==> src/rtl/point_referee_pkg.sv <==
// Shared pong definitions: game state encoding and screen/ball geometry
// used by the referee and by the ball, paddle and score drawers.
package point_referee_pkg;

    typedef enum logic [2:0] {
        IDLE,
        SERVE,
        PLAY,
        SCORED,
        GAMEOVER
    } state_t;

    localparam int SCREEN_W     = 640;
    localparam int BALL_SIZE    = 10;
    localparam int LEFT_LIMIT   = 0;
    localparam int SERVE_FRAMES = 60;
    localparam int CNT_W        = 6;

endpackage

==> src/rtl/point_referee_frame_delay_counter.sv <==
// Counts frame ticks while the ball is held for a serve; done fires on the
// tick that completes the hold so the caller can leave SERVE on that edge.
module frame_delay_counter #(
    parameter int SERVE_FRAMES = 60,
    parameter int CNT_W        = 6
) (
    input  logic clk,
    input  logic rst,
    input  logic clear,
    input  logic frame_tick,
    output logic done
);

    if ((2 ** CNT_W) <= SERVE_FRAMES) begin : g_cnt_w_check
        $error("CNT_W too narrow for SERVE_FRAMES");
    end

    logic [CNT_W-1:0] cnt;

    // Combinational so the owner sees completion in the same cycle as the tick.
    assign done = frame_tick && !clear && (cnt == CNT_W'(SERVE_FRAMES - 1));

    // Clear dominates; completion wraps back to zero for the next serve.
    always_ff @(posedge clk) begin
        if (!rst)                cnt <= '0;
        else if (clear || done)  cnt <= '0;
        else if (frame_tick)     cnt <= cnt + 1'b1;
    end

endmodule

==> src/rtl/point_referee.sv <==
// Pong referee: detects edge goals, issues one-cycle point pulses, runs the
// serve hold and stops play once either score renderer reports game over.
module point_referee
    import point_referee_pkg::*;
#(
    parameter int SCREEN_W     = point_referee_pkg::SCREEN_W,
    parameter int BALL_SIZE    = point_referee_pkg::BALL_SIZE,
    parameter int LEFT_LIMIT   = point_referee_pkg::LEFT_LIMIT,
    parameter int SERVE_FRAMES = point_referee_pkg::SERVE_FRAMES,
    parameter int CNT_W        = point_referee_pkg::CNT_W
) (
    input  logic       clk,
    input  logic       rst,
    input  logic [9:0] ball_x,
    input  logic [9:0] ball_y,
    input  logic       frame_tick,
    input  logic       start_btn,
    input  logic       over_l,
    input  logic       over_r,
    output logic       win_rst_l,
    output logic       win_rst_r,
    output logic       score_clr,
    output logic       ball_rst,
    output logic       serve_dir,
    output logic       game_over
);

    state_t state, state_n;
    logic   win_l_n, win_r_n, clr_n, dir_n;
    logic   cnt_clr, serve_done;
    logic   hit_l, hit_r;
    logic [10:0] right_edge;

    // Row position is reserved for future lane checks.
    logic unused_ball_y;
    assign unused_ball_y = ^ball_y;

    // 11-bit sum so a ball near column 1023 cannot wrap back on-screen.
    assign right_edge = {1'b0, ball_x} + 11'(BALL_SIZE);
    assign hit_l      = (ball_x <= 10'(LEFT_LIMIT));
    assign hit_r      = (right_edge >= 11'(SCREEN_W));

    // Counter runs only inside SERVE; a game-over flag also discards the count.
    assign cnt_clr = (state != SERVE) || over_l || over_r;

    frame_delay_counter #(
        .SERVE_FRAMES (SERVE_FRAMES),
        .CNT_W        (CNT_W)
    ) u_delay (
        .clk        (clk),
        .rst        (rst),
        .clear      (cnt_clr),
        .frame_tick (frame_tick),
        .done       (serve_done)
    );

    // Next state and next pulse values; outputs are registered from these.
    always_comb begin
        state_n = state;
        win_l_n = 1'b0;
        win_r_n = 1'b0;
        clr_n   = 1'b0;
        dir_n   = serve_dir;
        case (state)
            IDLE: begin
                if (start_btn) begin
                    clr_n   = 1'b1;
                    state_n = SERVE;
                end
            end
            SERVE: begin
                if (over_l || over_r) state_n = GAMEOVER;
                else if (serve_done)  state_n = PLAY;
            end
            PLAY: begin
                // Left edge wins a simultaneous hit so only one pulse goes out.
                if (hit_l) begin
                    win_r_n = 1'b1;
                    dir_n   = 1'b0;
                    state_n = SCORED;
                end else if (hit_r) begin
                    win_l_n = 1'b1;
                    dir_n   = 1'b1;
                    state_n = SCORED;
                end
            end
            // One-cycle gap lets the renderer's over flag settle before SERVE.
            SCORED: state_n = SERVE;
            GAMEOVER: begin
                if (start_btn) begin
                    clr_n   = 1'b1;
                    state_n = SERVE;
                end
            end
            default: state_n = IDLE;
        endcase
    end

    // State and registered outputs; ball_rst/game_over follow the next state.
    always_ff @(posedge clk) begin
        if (!rst) begin
            state     <= IDLE;
            win_rst_l <= 1'b0;
            win_rst_r <= 1'b0;
            score_clr <= 1'b0;
            ball_rst  <= 1'b1;
            serve_dir <= 1'b0;
            game_over <= 1'b0;
        end else begin
            state     <= state_n;
            win_rst_l <= win_l_n;
            win_rst_r <= win_r_n;
            score_clr <= clr_n;
            ball_rst  <= (state_n != PLAY);
            serve_dir <= dir_n;
            game_over <= (state_n == GAMEOVER);
        end
    end

endmodule

==> config.mk <==
export PLATFORM = ihp-sg13g2
export DESIGN_NAME = point_referee
export DESIGN_NICKNAME = d
export VERILOG_FILES = /design/src/rtl/point_referee_pkg.sv /design/src/rtl/point_referee_frame_delay_counter.sv /design/src/rtl/point_referee.sv
export SDC_FILE = /design/constraint.sdc
export NUM_CORES = 1
export LEC_CHECK = 0
export BUFFER_PORTS_ARGS = -buffer_cell sg13g2_buf_1
export CAP_MARGIN = 30
export CORE_MARGIN = 20
export CORE_UTILIZATION = 25
export DETAILED_ROUTE_END_ITERATION = 10
export GPL_ROUTABILITY_DRIVEN = 0
export PLACE_DENSITY = 0.45
export SLEW_MARGIN = 20
export SYNTH_ARGS = -nofsm -noshare
export SYNTH_HDL_FRONTEND = slang
export SYNTH_SLANG_ARGS = --single-unit
==> constraint.sdc <==
create_clock -name clk -period 1.1 [get_ports clk]
set_clock_uncertainty 0.2 [all_clocks]
set_input_delay 0.055 -clock clk [delete_from_list [all_inputs] [get_ports clk]]
set_output_delay 0.055 -clock clk [all_outputs]
set_load 0.05 [all_outputs]
==> results of run 1 <==
-- cell usage after synthesis --
cell and number:
or3_1 1, nor2b_2 1, nand3b_1 4, nor4_1 1, nor2_2 1, nor2b_1 6
nand4_1 4, and3_1 2, xnor2_1 1, xor2_1 1, dfrbpq_1 14, inv_1 3
nor3_1 1, or4_1 2, inv_2 1, nand2b_1 2, o21ai_1 7, a21oi_1 9
a221oi_1 1, nand2_1 4, nand3_1 2, tiehi 1, nor2_1 5
-- worst reg2reg max path: stages, from the launching register on --
cell and delay (ps):
dfrbpq_1 190, nor2b_2 120, nand4_1 100, buf_2 120
buf_1 100, nor3_1 100
-- worst min-delay path by stage --
stage	from	endpoint	depth (start not counted)
final	ball_x[2]	win_rst_r	4
after global routing	ball_x[2]	win_rst_r	4
after CTS	rst	win_rst_l	3
after detailed placement	start_btn	score_clr	3
after global placement	start_btn	score_clr	3
after floorplan	rst	state[0]	2
-- state kept, by name (all words and copies together) (netlist names) --
signal       cells
serve_dir        1
game_over        1
win_rst_r        1
ball_rst         1
u_delay.cnt      6
state            2
score_clr        1
win_rst_l        1
-- repair_timing --
| action | CTS | global route |
|---|---|---|
| resized for setup | 0 | 3 |
| endpoints found under the setup margin | 0 | 8 |
| setup buffers | 0 | 1 |
| endpoints found under the hold margin | 9 | 4 |
| hold buffers | 4 | 2 |
-- final cells by class --
type	instances	area, um^2
inverter	4	23.6
clock buffer	4	50.8
timing repair buffer	42	363
sequential	14	691
multi-input combinational	55	553
tie	14	102
fill	328	3020
-- per-layer routing --
layer   global-route usage (%)  part of all wire [%]  vias up
Metal1                       -                     -      381
Metal3                    3.91                    37        2
Metal2                    7.94                    63      280
Metal5                       0                     0        -
Metal4                       0                  0.21        0
-- cells by family after synthesis --
family | after synthesis | share of synthesized area (%)
AOI/OAI and AO/OA | 17 | 12.6
xor gates and xnor gates | 2 | 2.29
buffers and inverters | 4 | 1.86
DFF | 14 | 54.2
other | 1 | 0.573
and+or+nand+nor | 36 | 28.5
-- power breakdown --
| part | switching (mW) | internal [mW] |
|---|---|---|
| clock | 0.105 | 0.111 |
| sequential | 0.00216 | 0.688 |
| combinational | 0.0347 | 0.0360 |
==> out/results.ini, run 1 <==
[status]
outcome=complete, but fails checks
violations=hold timing

[setup_path]
crit_slowest_cell=dfrbpq_1
timing.rr.end=u_delay.cnt[5]
rr_worst_depth=5
cp.required_ps=950
crit_end=u_delay.cnt[5]
regToRegStartpoint=state[0]
max_stage_delay_ps=190
crit_chain=nor2b_2 -> nand4_1 -> buf_2 -> buf_1 -> nor3_1
cp-end-kind=register
cp.depth=5
path_class=reg2reg
reg2reg_setup_slack_ps=40
critPathTopFamily=simple AND/OR/NAND/NOR gates
critPathLaunchType=register
crit_start=state[0]
cp.arrival_ps=910
cp_num_buf_inv=2
crit_fanout=4

[floorplan]
dieArea_um2=12400
coreArea_um2=4800
num_rows=18
ios=32
die_x_um=111
die_h_um=111
initial_core_util_pct=26.4
n_tap_cell=0

[yosys]
synthTopCellsByArea=dfrbpq_1, a21oi_1, o21ai_1, nor2b_1, nand3b_1
synth_top_cell_by_area=dfrbpq_1
synth_seq_area_share_pct=54.2
yosys.area.top_type_share_pct=54.2
syn_area_um2=1270
ys_types=23
synthCells=74
ys_warn_count=1
syn_area_per_cell_um2=17.1
synth-seq-cells=14

[run]
drv_cap=0

[detailed_routing]
drt_wl_total_um=2410
metal2_length_um=1520
drt_iter0_drc=73
ant_nets=0
dr.pass1.iters=3
vias=663
wl_metal3_um=885
viasPerCell=4.98
wire_per_inst_um=18.1
drc=0
wl_metal4_um=5

[timing]
hold_violations=2
worst_pin_slew_ps=223
tns_ps=0
fmax_ghz=0.943
drv_slew=0
maxSlewHeadroom_pct=91.1
min_period_ps=1060
fanout_violations=0
finalSetupViolCount=0
finalHoldWorstSlack_ps=-31.1
worst_slack_ps=39.5
post-route-period-util_pct=96.4

[finish]
syn_to_final_growth_pct=40.8
nets=160
final_cell_mix=buf_1, tiehi, dfrbpq_1
n_antenna_cell=0
final_core_util_pct=37.2
stdcell_area_um2=1780
final_common_cell=buf_1
layout-drive-gt1-share_pct=9.02
final_cells=133

[power_and_ir_drop]
leakage_nw=192
power.total_mw=0.977
peakVddDrop_mv=2.54
power_density_nw_per_um2=548

[clock_tree]
clk_latency_ps=170
cts_buffer_depth=2
cts_sinks=14
clk_pin_slew_ps=50
cts_buffers=3
cts_tree=done
clock-root-buffer=buf_4
h-tree-depth=1

[global_route]
grt_pass1_wl_um=3850
grt_max_degree=9
grt_antenna_before_repair=0
grt.total_usage_pct=2.83
grt_overflow=0
grt_pass1_vias=672

[placement]
place_inst=122
dp_worst_setup_slack_ps=-3.64
port_buffers=21
dp_hpwl_um=1980
place_area_um2=1620

[worst_hold_path]
hold_class=in2reg

Note: power is estimated with default switching activity, not from simulation.
==> inputs of run 2 (changes only) <==
--- a/config.mk
+++ b/config.mk
@@ -5,13 +5,14 @@
 export SDC_FILE = /design/constraint.sdc
 export NUM_CORES = 1
 export LEC_CHECK = 0
-export BUFFER_PORTS_ARGS = -buffer_cell sg13g2_buf_1
 export CAP_MARGIN = 30
 export CORE_MARGIN = 20
 export CORE_UTILIZATION = 25
 export DETAILED_ROUTE_END_ITERATION = 10
+export DONT_BUFFER_PORTS = 1
 export GPL_ROUTABILITY_DRIVEN = 0
-export PLACE_DENSITY = 0.45
+export PLACE_DENSITY = 0.37
+export REMOVE_ABC_BUFFERS = 1
 export SLEW_MARGIN = 20
 export SYNTH_ARGS = -nofsm -noshare
 export SYNTH_HDL_FRONTEND = slang
==> run 2 against run 1 <==
Net effect: the flow still finishes with violations (hold timing); global-route usage stayed put; clock-buffer cell count is 1 lower; routed wire length is 0.79% lower; critical path depth is 1 lower; die area stayed put; critical path type unchanged; critical endpoint is now state[0]; largest cell class unchanged; largest power group unchanged; highest routed layer unchanged.
==> out/results.ini, run 2 (synthesis gave the netlist of run 1 again) <==
[finish]
multi_input_area_um2=553
layout-drive-gt1-share_pct=8.77
nets=142
n_antenna_cell=0
seq_area_um2=688
final_core_util_pct=34.6
reg.largest.list=u_delay.cnt: 6 flops, state: 2 flops
final_cell_mix=tiehi, buf_1, dfrbpq_1
syn_to_final_growth_pct=31.1
largest_reg_flops=6
nFillCells=327
largest_register=u_delay.cnt

[setup_path]
cp_num_buf_inv=0
cp-end-kind=register
cp.arrival_ps=910
critPathLaunchType=register
reg2reg_setup_slack_ps=40
timing.rr.end=state[0]
cp.required_ps=960
crit_chain=nand3_1 -> or3_1 -> a221oi_1 -> a21oi_1
max_stage_delay_ps=190
crit_fanout=2
path_class=reg2reg
rr_worst_depth=4
critPathTopFamily=simple AND/OR/NAND/NOR gates
regToRegStartpoint=u_delay.cnt[4]
crit_start=u_delay.cnt[4]
crit_slowest_cell=dfrbpq_1

[power_and_ir_drop]
combPwrFrac_pct=5.9
internal-power_mw=0.819
power.switching_mw=0.138
power_density_nw_per_um2=577
sw_frac_of_total_pct=14.4
peakVddDrop_mv=3.73
power.total_mw=0.957
seqPwrFrac_pct=72.4
leakage_nw=199
clockPowerShare_pct=21.7

[detailed_routing]
drt_iter0_drc=39
dr.pass1.iters=2
drt_wl_total_um=2390
vias=612
metal2_length_um=1540
viasPerCell=5.37
wl_metal3_um=832
wl_metal4_um=19
wire_per_inst_um=21.0
drc=0
ant_nets=0

[timing]
post-route-period-util_pct=96.2
fanout_violations=0
finalHoldWorstSlack_ps=-74.6
hold_violations=3
rsz0062_at_grt=yes
min_period_ps=1060
maxSlewHeadroom_pct=90.3
drv_slew=0
finalSetupViolCount=0
worst_pin_slew_ps=244
fmax_ghz=0.945

[clock_tree]
cts_buffers=3
cts_sinks=14
clk_latency_ps=180
cts_tree=done
cts_buffer_depth=2
clock-root-buffer=buf_4
clk_pin_slew_ps=50
h-tree-depth=1

[floorplan]
coreArea_um2=4800
die_x_um=111
initial_core_util_pct=26.4
ios=32
num_rows=18
dieArea_um2=12400
die_h_um=111
n_tap_cell=0

[worst_hold_path]
hold_class=in2reg
hold_path.startpoint=ball_x[5]
holdPathEnd=win_rst_l
hold_depth=3

[global_route]
grt_overflow=0
grt_pass1_wl_um=3730
grt.total_usage_pct=2.83
grt_pass1_vias=605
grt_max_degree=8
grt_antenna_before_repair=0

[status]
outcome=complete, but fails checks
violations=hold timing

[placement]
dp_hpwl_um=1900
port_buffers=0

[run]
drv_cap=0

[run 2: routing by layer]
layer   vias up  GRT usage, %  share of wire, %
Metal1      344             -                 -
Metal2      262          8.22                64
Metal3        6          3.71                35
Metal4        0             0              0.80
Metal5        -             0                 0
[run 2: tightest hold or removal path: stages]
cell and delay (ps):
nand4_1 30, o21ai_1 90, nor2b_1 90
[run 2: worst max-delay path by stage]
stage                                 to  slack (ps)  cells past startpoint
after detailed placement  u_delay.cnt[5]          30                      4
after global routing            state[0]         -70                      4
after floorplan                 ball_rst         -80                      4
after global placement          state[0]          10                      4
after CTS                 u_delay.cnt[5]           5                      4
final                           state[0]          40                      4
[run 2: layout make-up]
class                   count  area share (%)
clock buffers               3            2.62
tie cells                  14            6.12
multi-input cells          55            33.3
inverters                   4            1.42
repair buffers             24            15.1
flip-flops and latches     14            41.4
[run 2: power groups by stage]
stage                     Sequential, mW  Clock [mW]  Combinational [mW]
after floorplan                    0.706           0              0.0242
after global placement             0.703           0              0.0344
after detailed placement           0.703           0              0.0345
after CTS                          0.692       0.220              0.0500
after global routing               0.692       0.236              0.0623
final                              0.693       0.208              0.0563
[run 2: per-stage QoR]
step | TNS, ps | worst slack, ps | cell area [um^2] | hold WS [ps] | instances
3_3_place_gp | 0 | 10.9 | 1460 | -39.3 | 101
4_1_cts | 0 | 5.28 | 1600 | -210 | 110
5_1_grt | -113 | -66.2 | 1660 | -59.5 | 114
6_report | 0 | 41.8 | 1660 | -74.6 | 114
2_1_floorplan | -128 | -77.9 | 1360 | -53.8 | 87
3_5_place_dp | 0 | 25.0 | 1460 | -39.0 | 101
[run 2: repair_timing]
item                                    4_1_cts  5_1_grt
endpoints found under the setup margin        0        8
hold buffers                                  6        2
setup buffers                                 0        2
resized for setup                             0        3
endpoints found under the hold margin        14       10
==> inputs of run 3 (changes only) <==
--- a/config.mk
+++ b/config.mk
@@ -5,6 +5,7 @@
 export SDC_FILE = /design/constraint.sdc
 export NUM_CORES = 1
 export LEC_CHECK = 0
+export ABC_AREA = 1
 export CAP_MARGIN = 30
 export CORE_MARGIN = 20
 export CORE_UTILIZATION = 25
==> run 3 against run 2 <==
Net effect: the run still ends with hold timing unresolved; worst hold slack improved by 2.0 ps; routed wire length rose by 5.5%; clock-buffer cell count is the same; first-iteration DRC count is 28% higher; sequential share of layout area is 3.5 points lower; combinational power up 36%; critical path type is now in2reg; highest routed layer unchanged.
==> out/results.ini, run 3 <==
[placement]
dp_worst_setup_slack_ps=5.49
port_buffers=0
dp_hpwl_um=1760

[power_and_ir_drop]
peakVddDrop_mv=2.07
seqPwrFrac_pct=71.1
clockPowerShare_pct=21.1
power_density_nw_per_um2=536
internal-power_mw=0.831
power.switching_mw=0.146
combPwrFrac_pct=7.8
leakage_nw=198
sw_frac_of_total_pct=14.9

[yosys]
syn_area_um2=1300
synthCells=87
ys_warn_count=1
ys.flop_type=dfrbpq_1
syn_area_per_cell_um2=15.0
ys_types=18
synth_common_cells=nand2_1, nor2_1, dfrbpq_1
synth-seq-cells=14
synth_top_cell_by_area=dfrbpq_1
yosysMostFrequentCell=nand2_1
synth_seq_area_share_pct=52.7
synthTopCellsByArea=dfrbpq_1, nand2_1, nor2_1, nor3_1, nand2_2
yosys.area.top_type_share_pct=52.7

[run]
drv_cap=0

[clock_tree]
cts_buffer_depth=2
h-tree-depth=1
clock-root-buffer=buf_4
hold_buffers=14
cts_tree=done
clk_latency_ps=170
cts_buffers=3
cts_sinks=14
clk_pin_slew_ps=50

[timing]
worst_slack_ps=5.00
drv_slew=0
rsz0062_at_grt=yes
worst_pin_slew_ps=235
finalSetupViolCount=0
finalHoldWorstSlack_ps=-72.6
tns_ps=0
post-route-period-util_pct=99.5
hold_violations=8
min_period_ps=1090
fanout_violations=0
maxSlewHeadroom_pct=90.6
fmax_ghz=0.913

[setup_path]
crit_chain=dlygate4sd3_1 -> nor2_1 -> nand3_1 -> nand2b_1 -> nand2_1 -> nand2_1 -> nand2_1 -> nand2b_1
cp-end-kind=register
cp.depth=8
critPathTopFamily=simple AND/OR/NAND/NOR gates
cp.required_ps=960
path_class=in2reg
critPathLaunchType=input port
cp.arrival_ps=960
crit_slowest_cell=dlygate4sd3_1
cp_num_buf_inv=1
rr_worst_depth=8
crit_top_cell=nand2_1
max_stage_delay_ps=370
crit_fanout=3

[floorplan]
initial_core_util_pct=26.7
dieArea_um2=12600
num_rows=18
coreArea_um2=4870
die_x_um=112
die_h_um=112
ios=32
n_tap_cell=0

[global_route]
grt_pass1_vias=634
grt_max_degree=8
grt.total_usage_pct=2.87
grt_overflow=0
grt_pass1_wl_um=3820
grt_antenna_before_repair=0

[detailed_routing]
drc=0
wire_per_inst_um=19.4
viasPerCell=4.82
drt_wl_total_um=2520
dr.pass1.iters=4
drt_iter0_drc=50
vias=627
ant_nets=0

[finish]
syn_to_final_growth_pct=40.0
reg.largest.list=u_delay.cnt: 6 flops, state: 2 flops
largest_reg_flops=6
largest_register=u_delay.cnt
n_antenna_cell=0
layout-drive-gt1-share_pct=20.8
nets=158
final_cell_mix=nand2_1, tiehi, dlygate4sd3_1

[status]
outcome=complete, but fails checks
violations=hold timing

[worst_hold_path]
hold_depth=3
hold_class=in2reg

[run 3: cell types whose count changed after synthesis, sizes merged, moves of 6 or more]
cell   change
nor2      +12
nor3       +7
nand2     +16
nor2b      -6
[run 3: repair_timing]
item / CTS / global route
endpoints found under the setup margin: 1 / 10
setup buffers: 0 / 10
gates resized for setup: 1 / 11
gates cloned: 0 / 0
hold endpoints to repair: 14 / 7
pin swaps: 1 / 6
[run 3: final timing paths]
check	endpoint	from	slack, ps
max	serve_dir	ball_x[8]	5
min	game_over	over_r	-70
max reg2reg	ball_rst	state[0]	20
min reg2reg	u_delay.cnt[5]	u_delay.cnt[5]	130
[run 3: cell type report]
cell class                 count  area, um^2
multi-input combinational     63         610
sequential                    14         691
tie                           14         102
clock buffer                   3        43.5
fill                         320        3040
inverter                       9        52.6
timing repair buffer          27         323
[run 3: cell families after synthesis]
| kind of cell | share of synthesized area (%) |
|---|---|
| other | 0.558 |
| buffers and inverters | 4.04 |
| AOI/OAI and AO/OA | 4.18 |
| xor gates and xnor gates | 1.12 |
| and+or+nand+nor | 37.4 |
| DFF | 52.7 |
[run 3: power by group through the flow]
stage	combinational (mW)	sequential (mW)	clock, mW
2_1_floorplan	0.0246	0.706	0
3_3_place_gp	0.0324	0.704	0
3_5_place_dp	0.0325	0.704	0
4_1_cts	0.0669	0.693	0.223
5_1_grt	0.0839	0.693	0.239
6_report	0.0766	0.694	0.206
[run 3: per-layer routing]
metal / GRT usage, % / wire length [um] / up-vias
Metal5: 0 / 0 / -
Metal4: 0 / 42 / 0
Metal3: 4.66 / 1150 / 8
Metal2: 7.14 / 1330 / 256
Metal1: - / - / 363
[run 3: worst min-delay path, delay by kind of cell]
| family | cells | cell delay, ps |
|---|---|---|
| AOI/OAI and AO/OA | 1 | 60 |
| and+or+nand+nor | 2 | 120 |
[run 3: per-stage QoR]
stage                     cells  instance area (um^2)  util [%]  hold slack (ps)  power [mW]
after floorplan             100                  1400         -            -39.8       0.731
after global placement      103                  1420      29.1            -24.8       0.736
after detailed placement    103                  1420      29.1            -27.6       0.737
after CTS                   120                  1690      34.8            -75.0       0.983
after global routing        130                  1820      37.4            -54.2        1.02
final                       130                  1820      37.4            -72.6       0.977
